File: src/rtl/ring_output_ctrl_pkg.sv
// Shared definitions for the ring router output controller:
// packet field positions, virtual-channel encodings and phase helpers.
package ring_output_ctrl_pkg;

  localparam int RING_DATA_W = 64;
  localparam int RING_VC_BIT = 63;
  localparam int RING_DIR_BIT = 62;
  localparam int RING_HOP_HI = 61;
  localparam int RING_HOP_LO = 56;
  localparam int RING_CNT_W = 16;

  typedef enum logic {
    VC_EVEN = 1'b0,
    VC_ODD  = 1'b1
  } vc_e;

  // The VC that owns the router internals (may be written) in a given phase.
  function automatic vc_e written_vc(input logic polarity);
    return polarity ? VC_ODD : VC_EVEN;
  endfunction

  // The link always serves the VC opposite to the one being written.
  function automatic vc_e served_vc(input logic polarity);
    return polarity ? VC_EVEN : VC_ODD;
  endfunction

endpackage

File: src/rtl/ring_output_ctrl_if.sv
// Arbitrator-side write strobes, empty feedback and outbound link of one
// ring output controller, bundled as a single interface.
interface ring_output_ctrl_if #(
  parameter int DATA_W = ring_output_ctrl_pkg::RING_DATA_W,
  parameter int CNT_W  = ring_output_ctrl_pkg::RING_CNT_W
);

  logic              polarity;
  logic [DATA_W-1:0] even_out_data;
  logic              even_out_enable;
  logic [DATA_W-1:0] odd_out_data;
  logic              odd_out_enable;
  logic              even_out_empty;
  logic              odd_out_empty;
  logic              send_out;
  logic [DATA_W-1:0] data_out;
  logic              ready_in;
  logic [CNT_W-1:0]  sent_count;
  logic              protocol_err;

  modport master (
    output polarity,
    output even_out_data,
    output even_out_enable,
    output odd_out_data,
    output odd_out_enable,
    output ready_in,
    input  even_out_empty,
    input  odd_out_empty,
    input  send_out,
    input  data_out,
    input  sent_count,
    input  protocol_err
  );

  modport slave (
    input  polarity,
    input  even_out_data,
    input  even_out_enable,
    input  odd_out_data,
    input  odd_out_enable,
    input  ready_in,
    output even_out_empty,
    output odd_out_empty,
    output send_out,
    output data_out,
    output sent_count,
    output protocol_err
  );

endinterface

File: src/rtl/ring_output_ctrl_vc_slot.sv
// One-deep packet buffer for a single virtual channel: holds the data,
// the full flag, a registered empty flag and the write-legality check.
module vc_slot
  import ring_output_ctrl_pkg::*;
#(
  parameter int  DATA_W = RING_DATA_W,
  parameter int  VC_BIT = RING_VC_BIT,
  parameter vc_e VC_ID  = VC_EVEN
) (
  input  logic              clk,
  input  logic              reset,
  input  logic              i_phase_ok,
  input  logic              i_wr_en,
  input  logic [DATA_W-1:0] i_wr_data,
  input  logic              i_clear,
  output logic              o_full,
  output logic              o_empty,
  output logic [DATA_W-1:0] o_data,
  output logic              o_err
);

  logic              r_full;
  logic              r_empty;
  logic [DATA_W-1:0] r_data;

  logic w_accept;
  logic w_vc_mismatch;
  logic w_full_next;

  // Clear and accept are mutually exclusive: clear needs a full slot, accept an empty one.
  always_comb begin
    w_accept      = i_wr_en && i_phase_ok && !r_full;
    w_vc_mismatch = i_wr_data[VC_BIT] != VC_ID;
    w_full_next   = r_full;
    if (i_clear) begin
      w_full_next = 1'b0;
    end else if (w_accept) begin
      w_full_next = 1'b1;
    end
  end

  // A mismatched VC bit still stores the packet; only the flag is raised.
  assign o_err = i_wr_en && (!w_accept || w_vc_mismatch);

  always_ff @(posedge clk) begin
    if (reset) begin
      r_full  <= 1'b0;
      r_empty <= 1'b1;
      r_data  <= '0;
    end else begin
      r_full  <= w_full_next;
      r_empty <= !w_full_next;
      if (w_accept) begin
        r_data <= i_wr_data;
      end
    end
  end

  assign o_full  = r_full;
  assign o_empty = r_empty;
  assign o_data  = r_data;

endmodule

File: src/rtl/ring_output_ctrl.sv
// Per-direction output controller of a ring router: two VC slots drained
// onto one link, time-multiplexed by the global polarity.
module ring_output_ctrl
  import ring_output_ctrl_pkg::*;
#(
  parameter int DATA_W = RING_DATA_W,
  parameter int VC_BIT = RING_VC_BIT,
  parameter int CNT_W  = RING_CNT_W
) (
  input logic               clk,
  input logic               reset,
  ring_output_ctrl_if.slave bus
);

  logic              r_send;
  logic [DATA_W-1:0] r_data;
  logic [CNT_W-1:0]  r_count;
  logic              r_err;

  vc_e               w_served_vc;
  logic              w_served_full;
  logic [DATA_W-1:0] w_served_data;
  logic              w_send;
  logic              w_even_phase_ok;
  logic              w_odd_phase_ok;
  logic              w_clear_even;
  logic              w_clear_odd;
  logic              w_even_full;
  logic              w_odd_full;
  logic              w_even_empty;
  logic              w_odd_empty;
  logic [DATA_W-1:0] w_even_data;
  logic [DATA_W-1:0] w_odd_data;
  logic              w_even_err;
  logic              w_odd_err;

  assign w_even_phase_ok = written_vc(bus.polarity) == VC_EVEN;
  assign w_odd_phase_ok  = written_vc(bus.polarity) == VC_ODD;
  assign w_served_vc     = served_vc(bus.polarity);

  always_comb begin
    w_served_full = w_odd_full;
    w_served_data = w_odd_data;
    if (w_served_vc == VC_EVEN) begin
      w_served_full = w_even_full;
      w_served_data = w_even_data;
    end
  end

  assign w_send       = w_served_full && bus.ready_in;
  assign w_clear_even = w_send && (w_served_vc == VC_EVEN);
  assign w_clear_odd  = w_send && (w_served_vc == VC_ODD);

  vc_slot #(
    .DATA_W (DATA_W),
    .VC_BIT (VC_BIT),
    .VC_ID  (VC_EVEN)
  ) u_even_slot (
    .clk        (clk),
    .reset      (reset),
    .i_phase_ok (w_even_phase_ok),
    .i_wr_en    (bus.even_out_enable),
    .i_wr_data  (bus.even_out_data),
    .i_clear    (w_clear_even),
    .o_full     (w_even_full),
    .o_empty    (w_even_empty),
    .o_data     (w_even_data),
    .o_err      (w_even_err)
  );

  vc_slot #(
    .DATA_W (DATA_W),
    .VC_BIT (VC_BIT),
    .VC_ID  (VC_ODD)
  ) u_odd_slot (
    .clk        (clk),
    .reset      (reset),
    .i_phase_ok (w_odd_phase_ok),
    .i_wr_en    (bus.odd_out_enable),
    .i_wr_data  (bus.odd_out_data),
    .i_clear    (w_clear_odd),
    .o_full     (w_odd_full),
    .o_empty    (w_odd_empty),
    .o_data     (w_odd_data),
    .o_err      (w_odd_err)
  );

  // data_out holds the last packet between sends; the counter sticks at all-ones.
  always_ff @(posedge clk) begin
    if (reset) begin
      r_send  <= 1'b0;
      r_data  <= '0;
      r_count <= '0;
      r_err   <= 1'b0;
    end else begin
      r_send <= w_send;
      if (w_send) begin
        r_data <= w_served_data;
        if (!(&r_count)) begin
          r_count <= r_count + CNT_W'(1);
        end
      end
      if (w_even_err || w_odd_err) begin
        r_err <= 1'b1;
      end
    end
  end

  assign bus.even_out_empty = w_even_empty;
  assign bus.odd_out_empty  = w_odd_empty;
  assign bus.send_out       = r_send;
  assign bus.data_out       = r_data;
  assign bus.sent_count     = r_count;
  assign bus.protocol_err   = r_err;

endmodule
File: src/flat_wrapper.sv
// flat-port wrapper written by rule: the top's interface ports become plain ports
module ring_output_ctrl_flat import ring_output_ctrl_pkg::*;
#(
  parameter int DATA_W = RING_DATA_W,
  parameter int VC_BIT = RING_VC_BIT,
  parameter int CNT_W  = RING_CNT_W
)
  (clk, reset, bus_polarity, bus_even_out_data, bus_even_out_enable, bus_odd_out_data, bus_odd_out_enable, bus_ready_in, bus_even_out_empty, bus_odd_out_empty, bus_send_out, bus_data_out, bus_sent_count, bus_protocol_err);
  ring_output_ctrl_if #(.DATA_W(DATA_W), .CNT_W(CNT_W)) bus_i ();
  input logic clk;
  input logic reset;
  input wire logic [$bits(bus_i.polarity)-1:0] bus_polarity;
  input wire logic [$bits(bus_i.even_out_data)-1:0] bus_even_out_data;
  input wire logic [$bits(bus_i.even_out_enable)-1:0] bus_even_out_enable;
  input wire logic [$bits(bus_i.odd_out_data)-1:0] bus_odd_out_data;
  input wire logic [$bits(bus_i.odd_out_enable)-1:0] bus_odd_out_enable;
  input wire logic [$bits(bus_i.ready_in)-1:0] bus_ready_in;
  output wire logic [$bits(bus_i.even_out_empty)-1:0] bus_even_out_empty;
  output wire logic [$bits(bus_i.odd_out_empty)-1:0] bus_odd_out_empty;
  output wire logic [$bits(bus_i.send_out)-1:0] bus_send_out;
  output wire logic [$bits(bus_i.data_out)-1:0] bus_data_out;
  output wire logic [$bits(bus_i.sent_count)-1:0] bus_sent_count;
  output wire logic [$bits(bus_i.protocol_err)-1:0] bus_protocol_err;
  assign bus_i.polarity = bus_polarity;
  assign bus_i.even_out_data = bus_even_out_data;
  assign bus_i.even_out_enable = bus_even_out_enable;
  assign bus_i.odd_out_data = bus_odd_out_data;
  assign bus_i.odd_out_enable = bus_odd_out_enable;
  assign bus_i.ready_in = bus_ready_in;
  assign bus_even_out_empty = bus_i.even_out_empty;
  assign bus_odd_out_empty = bus_i.odd_out_empty;
  assign bus_send_out = bus_i.send_out;
  assign bus_data_out = bus_i.data_out;
  assign bus_sent_count = bus_i.sent_count;
  assign bus_protocol_err = bus_i.protocol_err;
  ring_output_ctrl #(.DATA_W(DATA_W), .VC_BIT(VC_BIT), .CNT_W(CNT_W)) u_core (.clk(clk), .reset(reset), .bus(bus_i));
endmodule
File: config.mk
export PLATFORM = ihp-sg13g2
export DESIGN_NAME = ring_output_ctrl_flat
export DESIGN_NICKNAME = d
export VERILOG_FILES = /design/src/rtl/ring_output_ctrl_pkg.sv /design/src/rtl/ring_output_ctrl_if.sv /design/src/rtl/ring_output_ctrl_vc_slot.sv /design/src/rtl/ring_output_ctrl.sv /design/src/flat_wrapper.sv
export SDC_FILE = /design/constraint.sdc
export NUM_CORES = 1
export LEC_CHECK = 0
export BUFFER_PORTS_ARGS = -buffer_cell sg13g2_buf_1
export CAP_MARGIN = 20
export CORE_ASPECT_RATIO = 1.4
export CORE_UTILIZATION = 30
export DETAILED_ROUTE_END_ITERATION = 6
export PLACE_DENSITY = 0.52
export SETUP_SLACK_MARGIN = 0.15
export SKIP_LAST_GASP = 1
export SYNTH_ARGS = -nofsm -noshare
export SYNTH_HDL_FRONTEND = slang
export SYNTH_HIERARCHICAL = 1
export SYNTH_SLANG_ARGS = --single-unit
File: constraint.sdc
create_clock -name clk -period 1.1 [get_ports clk]
set_clock_uncertainty 0.1 [all_clocks]
set_input_delay 0.055 -clock clk [delete_from_list [all_inputs] [get_ports clk]]
set_output_delay 0.055 -clock clk [all_outputs]
set_load 0.01 [all_outputs]
==> results of run 1 <==
[flip-flops by register name (all words and copies together) (netlist names)]
signal and flops:
u_core/bus.data_out 64, u_core/bus.sent_count 16, u_core/u_odd_slot/o_data 64, u_core/u_even_slot/o_empty 1, u_core/bus.protocol_err 1, u_core/u_even_slot/o_full 1
u_core/u_even_slot/o_data 64, u_core/u_odd_slot/o_empty 1, u_core/bus.send_out 1, u_core/u_odd_slot/o_full 1
[routing by layer]
metal   share of wire  vias up
Metal5              0        -
Metal4          0.011        0
Metal3           0.40       57
Metal2           0.59     3820
Metal1              -     4876
[cell usage in the layout (no fill, tap or decap), types with 2 or more instances in the layout]
master / count
buf_1: 309
nor2b_1: 262
tiehi: 214
dfrbpq_1: 200
mux2_1: 187
dlygate4sd3_1: 129
nor2_2: 101
buf_16: 72
nor3_2: 69
buf_8: 41
nor2_1: 36
buf_2: 30
dfrbpq_2: 14
buf_4: 11
a21oi_1: 10
mux2_2: 9
inv_1: 8
a21oi_2: 8
nor3_1: 7
nand3_1: 6
o21ai_1: 6
and2_1: 5
nand4_1: 4
and4_1: 4
and3_1: 3
nor4_2: 3
or3_1: 3
nand3b_1: 3
nand2_2: 2
nand2_1: 2
[cell families after synthesis]
kind of cell           count (synthesis)  share of synthesized area
and+or+nand+nor                      515                      0.225
muxes                                196                      0.176
other                                  3                    0.00107
AOI/OAI and AO/OA                     25                     0.0120
DFF                                  214                      0.517
buffers and inverters                 94                     0.0690
[where the power goes]
group	switching, mW	internal (mW)
logic	0.894	1.46
clock network	2.35	4.37
registers	0.134	11.0
total	3.37	16.8
[through the flow]
step	utilization	setup TNS, ns
after floorplan	-	-0.0962
after global placement	0.366	-2.22
after detailed placement	0.366	-5.11
after CTS	0.447	0
after global routing	0.458	-1.12
final	0.458	-0.00783
[worst max-delay path: cells and delay by family, from the launching register on]
| kind | cells | cell delay (ns) |
|---|---|---|
| flip-flops | 1 | 0.19 |
| AND/OR/NAND/NOR | 2 | 0.24 |
| multiplexers | 2 | 0.32 |
| buffers and inverters | 1 | 0.13 |
[worst paths after layout]
path,from,end,slack [ns]
worst min-delay path,bus_odd_out_data[54],u_core/u_odd_slot/o_data[54],0.04
worst max register to register,u_core/u_odd_slot/o_full,u_core/bus.sent_count[11],-0.008
worst min register to register,u_core/bus.data_out[35],u_core/bus.data_out[35],0.20
worst max-delay path,u_core/u_odd_slot/o_full,u_core/bus.sent_count[11],-0.008
[what timing repair did]
item                       in CTS  in global routing
setup buffers                  28                 17
hold endpoints to repair      127                  3
pin swaps                      37                 38
setup endpoints to repair     207                209
cloned                          0                  0
resized for setup             179                 77
hold buffers                  126                  3
[cell type report]
class	instances	area, sq um	share of cell area
Timing Repair Buffer	559	7520	0.247
Sequential cell	214	10500	0.346
Multi-Input combinational cell	736	9250	0.304
Clock buffer	33	1500	0.0492
Tie cell	214	1550	0.0511
Clock inverter	1	7.26	0.000239
Inverter	9	61.7	0.00203
==> impl_metrics.json, run 1 <==
{
  "p_total_mw": 20.2,
  "p_leak_nw": 2490,
  "final_cells": 1766,
  "startpoint_type": "flop",
  "wire_per_inst_um": 25.2,
  "required_ns": 1.13,
  "nets": 1900,
  "hold_viol": 0,
  "netlist_area_sq_um": 20300,
  "yosysMostFrequentCell": "nor2b_1",
  "synth_seq_area_share": 0.517,
  "metal3_usage": 0.0968,
  "hpwl_mm": 33.8,
  "diodes": 0,
  "cp_slowest_cell": "dfrbpq_2",
  "top_usage_layer": "Metal2",
  "synthCells": 1047,
  "outcome": "finished, violations left",
  "clk_pin_slew_ns": 0.03,
  "synth_flop_cell": "dfrbpq_1",
  "final_cell_area_sq_um": 30400,
  "netlist.area_leader.share": 0.517,
  "place_area_sq_um": 24300,
  "hold_path.class": "in2reg",
  "critPathCaptureType": "flop",
  "worstSetupPathType": "reg2reg",
  "worstPathMaxFanout": 8,
  "drtPass1Iterations": 4,
  "syn2layout_area_growth_pct": 50.0,
  "power_density_nw_per_um2": 665,
  "wl_metal4_um": 500,
  "die-height_um": 343,
  "die_area_sq_um": 87200,
  "portBuffers": 217,
  "dpl_worst_slack_ns": -0.0862,
  "cts_buffer_depth": 3,
  "layout-drive-gt1-share": 0.207,
  "wl_metal2_mm": 26.3,
  "grtUsageTotal": 0.0657,
  "yosys.area.top_type": "dfrbpq_1",
  "post_synth.cell_area_avg_sq_um": 19.4,
  "ys_types": 31,
  "ff2ff_path_depth": 5,
  "fmax_ghz": 0.903,
  "via_per_inst": 4.96,
  "yosysWarnings": 6,
  "insertion_delay_ns": 0.25,
  "die-width_um": 255,
  "grtUsagemetal2": 0.173,
  "coreArea_sq_um": 66300,
  "cts_tree": "done",
  "violations": "negative setup slack",
  "hold_ws_ns": 0.0379,
  "max_slew_margin": 0.924,
  "dr_wl_metal3_mm": 17.7,
  "drtAntennaViolNets": 0,
  "fin_ws_ns": -0.00783,
  "ys_top_cells_by_area": "dfrbpq_1, mux2_1, nor2b_1",
  "vdd_drop_max_mv": 9.39,
  "ctsHtreeMaxLevel": 2,
  "worst_pin_slew_ns": 0.190,
  "grt_pass1_vias": 9542,
  "grt_util_metal4": 0.000841,
  "num_rows": 80,
  "vias": 8753,
  "overflow": 0,
  "place_inst": 1558,
  "antenna_found_initial": 0,
  "min_path_cells": 3,
  "synth_commonest_cells": "nor2b_1, dfrbpq_1, mux2_1, nor2_1, nor3_1",
  "rsz0062_at_grt": "yes",
  "setup_viol": 1,
  "io_pins": 218,
  "nWellTaps": 0,
  "maxCapViolCount": 0,
  "num-fill-cells": 3880,
  "numCtsBuffers": 32,
  "wirelength_mm": 44.5,
  "drt_iter0_markers": 293,
  "ys_seq_elements": 214,
  "place_congestion": 0.504,
  "drv_fanout": 0,
  "slew_violations": 0,
  "grt_max_degree": 9,
  "cpPeakStageDelay_ns": 0.19,
  "start_util": 0.306,
  "drc": 0,
  "root_buffer": "buf_16",
  "period_share": 1.01,
  "worstPathArrival_ns": 1.14,
  "cts.sinks": 214,
  "worstPathCellList": "mux2_2 -> nand4_1 -> buf_4 -> nor3_2 -> mux2_1",
  "post-route-min-period_ns": 1.11,
  "grt_first_pass_wirelength_mm": 66.8
}
(Power assumes the default switching activity.)
==> inputs of run 2 (changes only) <==
--- a/config.mk
+++ b/config.mk
@@ -5,15 +5,15 @@
 export SDC_FILE = /design/constraint.sdc
 export NUM_CORES = 1
 export LEC_CHECK = 0
+export ABC_AREA = 1
 export BUFFER_PORTS_ARGS = -buffer_cell sg13g2_buf_1
 export CAP_MARGIN = 20
 export CORE_ASPECT_RATIO = 1.4
 export CORE_UTILIZATION = 30
 export DETAILED_ROUTE_END_ITERATION = 6
-export PLACE_DENSITY = 0.52
+export PLACE_DENSITY = 0.53
 export SETUP_SLACK_MARGIN = 0.15
 export SKIP_LAST_GASP = 1
 export SYNTH_ARGS = -nofsm -noshare
 export SYNTH_HDL_FRONTEND = slang
-export SYNTH_HIERARCHICAL = 1
 export SYNTH_SLANG_ARGS = --single-unit
==> run 2 against run 1 <==
Against the previous run:
- the flow still finishes with violations (negative setup slack)
- via count is 5.0% higher
- area after synthesis down 14%
- combinational power up 2%
- register-to-register slack lost 0.44 ns
- hold slack improved by 0.062 ns
- wire length shrank 3.2%
- die area is 12% lower
- final cell count up 3.8%
- power increased by 0.87%
- first-iteration DRC count up 20%
- maximum frequency down 28%
==> impl_metrics.json, run 2 <==
{
  "outcome": "finished, violations left",
  "violations": "negative setup slack",
  "critPathCaptureType": "flop",
  "synthCells": 1051,
  "netlist.area_leader.share": 0.598,
  "via_per_inst": 5.01,
  "worstPathArrival_ns": 1.58,
  "final_cells": 1833,
  "diodes": 0,
  "antenna_found_initial": 0,
  "final_cell_mix": "buf_1, a21oi_1, tiehi",
  "yosysMostFrequentCell": "a21oi_1",
  "cts_buffer_depth": 3,
  "drv_fanout": 0,
  "period_share": 1.41,
  "post-route-min-period_ns": 1.55,
  "grtUsageTotal": 0.0725,
  "num_rows": 75,
  "grt_util_metal4": 0.000628,
  "start_util": 0.303,
  "crit_top_cell": "nor3_2",
  "setup_viol": 64,
  "drtPass1Iterations": 6,
  "grtUsagemetal2": 0.192,
  "hpwl_mm": 31.8,
  "power_density_nw_per_um2": 706,
  "ys_top_cells_by_area": "dfrbpq_1, a21oi_1, o21ai_1",
  "final_cell_area_sq_um": 28900,
  "drc": 0,
  "required_ns": 1.13,
  "startpoint_type": "flop",
  "synth_commonest_cells": "a21oi_1, dfrbpq_1, o21ai_1, inv_1, buf_1",
  "critPathTopFamily": "simple AND/OR/NAND/NOR gates",
  "portBuffers": 217,
  "cts.sinks": 214,
  "fin_ws_ns": -0.449,
  "yosysWarnings": 1,
  "metal3_usage": 0.107,
  "grt_first_pass_wirelength_mm": 65.2,
  "wire_per_inst_um": 23.5,
  "worstPathCellList": "nand2_2 -> nor3_2 -> nand4_1 -> nor3_2 -> nand3_1 -> nor3_2 -> nand3_1 -> buf_2 -> buf_8 -> nand2_2 -> nand2_1 -> a21oi_2",
  "drt_iter0_markers": 351,
  "syn2layout_area_growth_pct": 64.9,
  "worstSetupPathType": "reg2reg",
  "root_buffer": "buf_16",
  "synth_flop_cell": "dfrbpq_1",
  "numCtsBuffers": 32,
  "insertion_delay_ns": 0.25,
  "ys_types": 26,
  "worst_pin_slew_ns": 0.251,
  "wirelength_mm": 43.1,
  "top_usage_layer": "Metal2",
  "fmax_ghz": 0.646,
  "io_pins": 218,
  "post_synth.cell_area_avg_sq_um": 16.7,
  "yosys.area.top_type": "dfrbpq_1",
  "place_congestion": 0.521,
  "max_slew_margin": 0.900,
  "p_leak_nw": 2070,
  "cpPeakStageDelay_ns": 0.19,
  "ys_seq_elements": 214,
  "cp_slowest_cell": "dfrbpq_2",
  "hold_viol": 0,
  "worstPathMaxFanout": 8,
  "grt_max_degree": 9,
  "place_area_sq_um": 22300,
  "dpl_worst_slack_ns": -0.491,
  "ctsHtreeMaxLevel": 2,
  "tns_ns": -8.44,
  "die-height_um": 321,
  "vdd_drop_max_mv": 12.1,
  "synth_seq_area_share": 0.598,
  "vias": 9189,
  "place_inst": 1602,
  "nWellTaps": 0,
  "overflow": 0,
  "die-width_um": 239,
  "cts_tree": "done",
  "critPathBufInv": 2,
  "holdCritStartpoint": "reset",
  "coreArea_sq_um": 57800,
  "drtAntennaViolNets": 0,
  "clk_pin_slew_ns": 0.03,
  "layout-drive-gt1-share": 0.134,
  "rr_startpoint": "u_core.bus.sent_count[1]",
  "critPathLaunch": "u_core.bus.sent_count[1]",
  "maxCapViolCount": 0,
  "slew_violations": 0,
  "nets": 1967,
  "rsz0062_at_grt": "yes",
  "hold_path.class": "in2reg",
  "final_common_cell": "buf_1",
  "netlist_area_sq_um": 17500,
  "die_area_sq_um": 76800,
  "grt_pass1_vias": 9687
}
## run 2: cells by family (layout without fill, tap and decap cells)
family | after synthesis | count (layout) | synth area share
other cells | 1 | 214 | 0.000414
xor+xnor | 3 | 3 | 0.00248
compound gates | 466 | 466 | 0.244
buf+inv | 234 | 803 | 0.0848
flops | 214 | 214 | 0.598
simple gates | 133 | 133 | 0.0700
## run 2: area by class of cell
cell class	instances	area, sq um
Inverter	150	844
Clock inverter	1	7.26
Timing Repair Buffer	619	8830
Fill cell	3232	28900
Sequential cell	214	10500
Multi-Input combinational cell	602	5680
Tie cell	214	1550
Clock buffer	33	1500
## run 2: per-stage QoR
| step | utilization | power (mW) | hold WS (ns) |
|---|---|---|---|
| finish | 0.500 | 20.4 | 0.100 |
| floorplan | - | 12.1 | 0.0536 |
| global route | 0.500 | 21.1 | 0.110 |
| global placement | 0.386 | 12.9 | 0.114 |
| detailed placement | 0.386 | 12.9 | 0.118 |
| CTS | 0.486 | 20.4 | 0.0614 |
## run 2: worst min-delay path: cells and delay by family
kind            cells  cell delay (ns)
buf+inv             3             0.29
compound gates      2             0.07
## run 2: timing repair
action                                  in CTS  in global routing
setup buffers                               51                 16
hold endpoints to repair                   129                  0
hold buffers                               130                  0
pin swaps                                   22                 34
resized for setup                          155                 66
endpoints found under the setup margin     209                212
gates cloned                                 0                  0
## run 2: where the power goes
| group | switching (mW) | internal, mW | total [mW] |
|---|---|---|---|
| Combinational | 0.996 | 1.40 | 2.40 |
| Sequential | 0.171 | 11.2 | 11.3 |
| Clock | 2.29 | 4.37 | 6.66 |
| Total | 3.46 | 16.9 | 20.4 |
## run 2: final timing paths
| kind | end | slack, ns | depth (start not counted) |
|---|---|---|---|
| max | u_core.bus.sent_count[4] | -0.45 | 12 |
| min reg2reg | u_core.u_even_slot.o_data[21] | 0.18 | 2 |
| min | u_core.u_odd_slot.o_data[11] | 0.10 | 5 |
| max reg2reg | u_core.bus.sent_count[4] | -0.45 | 12 |
## run 2: metal layers
metal	vias to the layer above	wire length [um]	share of wire
Metal5	-	0	0
Metal4	0	747	0.017
Metal3	104	17600	0.41
Metal2	4060	24800	0.57
Metal1	5025	-	-
==> inputs of run 3 (changes only) <==
--- a/config.mk
+++ b/config.mk
@@ -10,8 +10,9 @@
 export CAP_MARGIN = 20
 export CORE_ASPECT_RATIO = 1.4
 export CORE_UTILIZATION = 30
+export CTS_BUF_LIST = sg13g2_buf_4 sg13g2_buf_8
 export DETAILED_ROUTE_END_ITERATION = 6
-export PLACE_DENSITY = 0.53
+export PLACE_DENSITY = 0.51
 export SETUP_SLACK_MARGIN = 0.15
 export SKIP_LAST_GASP = 1
 export SYNTH_ARGS = -nofsm -noshare
==> constraint.sdc (replaced) <==
create_clock -name clk -period 1.55 [get_ports clk]
set_clock_uncertainty 0.1 [all_clocks]
set_input_delay 0.0775 -clock clk [delete_from_list [all_inputs] [get_ports clk]]
set_output_delay 0.0775 -clock clk [all_outputs]
set_load 0.01 [all_outputs]
==> run 3 against run 2 <==
Against the previous run:
- hold slack got worse by 0.067 ns
- the run now ends clean
- final cell count fell by 6.1%
- register-to-register slack improved by 0.45 ns
- clock power fell by 56%
- global-route usage fell by 0.22 points
- count of clock-buffer cells in the layout did not move
- largest power group unchanged
- critical path type unchanged
==> impl_metrics.json, run 3 (synthesized netlist as in run 2, its figures left out) <==
{
  "slew_violations": 0,
  "grt_pass1_vias": 9123,
  "clk_pin_slew_ns": 0.04,
  "die_area_sq_um": 76800,
  "critPathCaptureType": "flop",
  "worstPathCellList": "nand2_2 -> nor3_2 -> nand4_1 -> nor3_2 -> nand3_1 -> nor3_2 -> nand3_1 -> buf_4 -> nand2_2 -> nand2_2 -> a21oi_2",
  "hpwl_mm": 31.9,
  "wirelength_mm": 41.2,
  "tns_ns": 0,
  "antenna_found_initial": 0,
  "nets": 1856,
  "hold_path.class": "in2reg",
  "p_clk_frac": 0.244,
  "outcome": "finished clean",
  "num_rows": 75,
  "drt_iter0_markers": 298,
  "root_buffer": "buf_8",
  "layout-drive-gt1-share": 0.0662,
  "rr_startpoint": "u_core.bus.sent_count[1]",
  "required_ns": 1.59,
  "grt_max_degree": 9,
  "rsz0062_at_grt": "yes",
  "cpPeakStageDelay_ns": 0.19,
  "die-height_um": 321,
  "via_per_inst": 5.03,
  "vias": 8654,
  "drc": 0,
  "worstSetupPathType": "reg2reg",
  "die-width_um": 239,
  "grtUsageTotal": 0.0704,
  "setup_viol": 0,
  "ctsHtreeMaxLevel": 2,
  "cts_buffer_depth": 3,
  "p_int_mw": 10.0,
  "max_slew_margin": 0.900,
  "diodes": 0,
  "coreArea_sq_um": 57800,
  "final_cell_mix": "buf_1, a21oi_1, tiehi",
  "holdCritStartpoint": "reset",
  "post-route-min-period_ns": 1.55,
  "io_pins": 218,
  "insertion_delay_ns": 0.28,
  "syn2layout_area_growth_pct": 38.6,
  "place_congestion": 0.537,
  "worst_pin_slew_ns": 0.251,
  "switching_power_mw": 2.10,
  "worstPathMaxFanout": 7,
  "grt_first_pass_wirelength_mm": 62.8,
  "startpoint_type": "flop",
  "swShare": 0.173,
  "dpl_worst_slack_ns": -0.00720,
  "maxCapViolCount": 0,
  "drtAntennaViolNets": 0,
  "p_comb_frac": 0.093,
  "hold_viol": 0,
  "start_util": 0.303,
  "drv_fanout": 0,
  "vdd_drop_max_mv": 10.7,
  "fin_ws_ns": 0.000346,
  "cts_tree": "done",
  "cts.sinks": 214,
  "drtPass1Iterations": 4,
  "fmax_ghz": 0.645,
  "period_share": 1.00,
  "numCtsBuffers": 32,
  "wire_per_inst_um": 23.9,
  "power_density_nw_per_um2": 499,
  "nWellTaps": 0,
  "pwr-share-seq": 0.663,
  "worstPathArrival_ns": 1.59,
  "overflow": 0,
  "portBuffers": 217,
  "cp_slowest_cell": "dfrbpq_2",
  "critPathLaunch": "u_core.bus.sent_count[1]",
  "final_common_cell": "buf_1",
  "p_leak_nw": 2220
}
## run 3: power groups by stage
| stage | clock (mW) | sequential, mW | combinational (mW) |
|---|---|---|---|
| global placement | 0 | 8.10 | 0.924 |
| floorplan | 0 | 8.09 | 0.511 |
| finish | 2.95 | 8.03 | 1.13 |
| global route | 3.25 | 8.05 | 1.28 |
| detailed placement | 0 | 8.11 | 0.930 |
| CTS | 3.06 | 8.03 | 1.14 |
## run 3: final timing paths
check,end,slack [ns],cells after the start
hold reg to reg,u_core.u_even_slot.o_data[29],0.19,2
setup reg to reg,u_core.bus.sent_count[12],0.0003,11
setup / recovery,u_core.bus.sent_count[12],0.0003,11
hold / removal,u_core.bus.data_out[27],0.03,4
## run 3: what timing repair did
action / in CTS / in global routing
gates resized for setup: 3 / 6
setup endpoints to repair: 16 / 30
hold endpoints to repair: 133 / 0
pin swaps: 2 / 0
setup buffers: 6 / 1
hold buffers: 131 / 0
## run 3: metrics by stage
| step | std cells | hold WS, ns | util | cell area [sq um] | total power, mW |
|---|---|---|---|---|---|
| final | 1722 | 0.0330 | 0.420 | 24300 | 12.1 |
| after global routing | 1722 | 0.0185 | 0.420 | 24300 | 12.6 |
| after CTS | 1721 | 0.0103 | 0.420 | 24300 | 12.2 |
| after detailed placement | 1550 | 0.143 | 0.368 | 21300 | 9.04 |
| after global placement | 1550 | 0.141 | 0.368 | 21300 | 9.03 |
| after floorplan | 1264 | 0.0761 | - | 19100 | 8.61 |
## run 3: critical path: cells and delay by family (launching register included)
kind / cells / cell delay (ns)
buffers and inverters: 1 / 0.12
DFF: 1 / 0.19
AOI/OAI and AO/OA: 1 / 0.06
and+or+nand+nor: 9 / 0.96
## run 3: layer usage
metal / up-vias / track usage / routed length (um)
Metal5: - / 0 / 0
Metal4: 0 / 0 / 262
Metal3: 48 / 0.107 / 17800
Metal2: 3814 / 0.182 / 23100
Metal1: 4792 / - / -
## run 3: cell type report
class | count | area, sq um
clock buffer | 33 | 778
clock inverter | 1 | 7.26
fill | 3598 | 33500
inverter | 150 | 831
multi-input combinational | 602 | 5580
sequential | 214 | 10500
tie | 214 | 1550
timing repair buffer | 508 | 5050
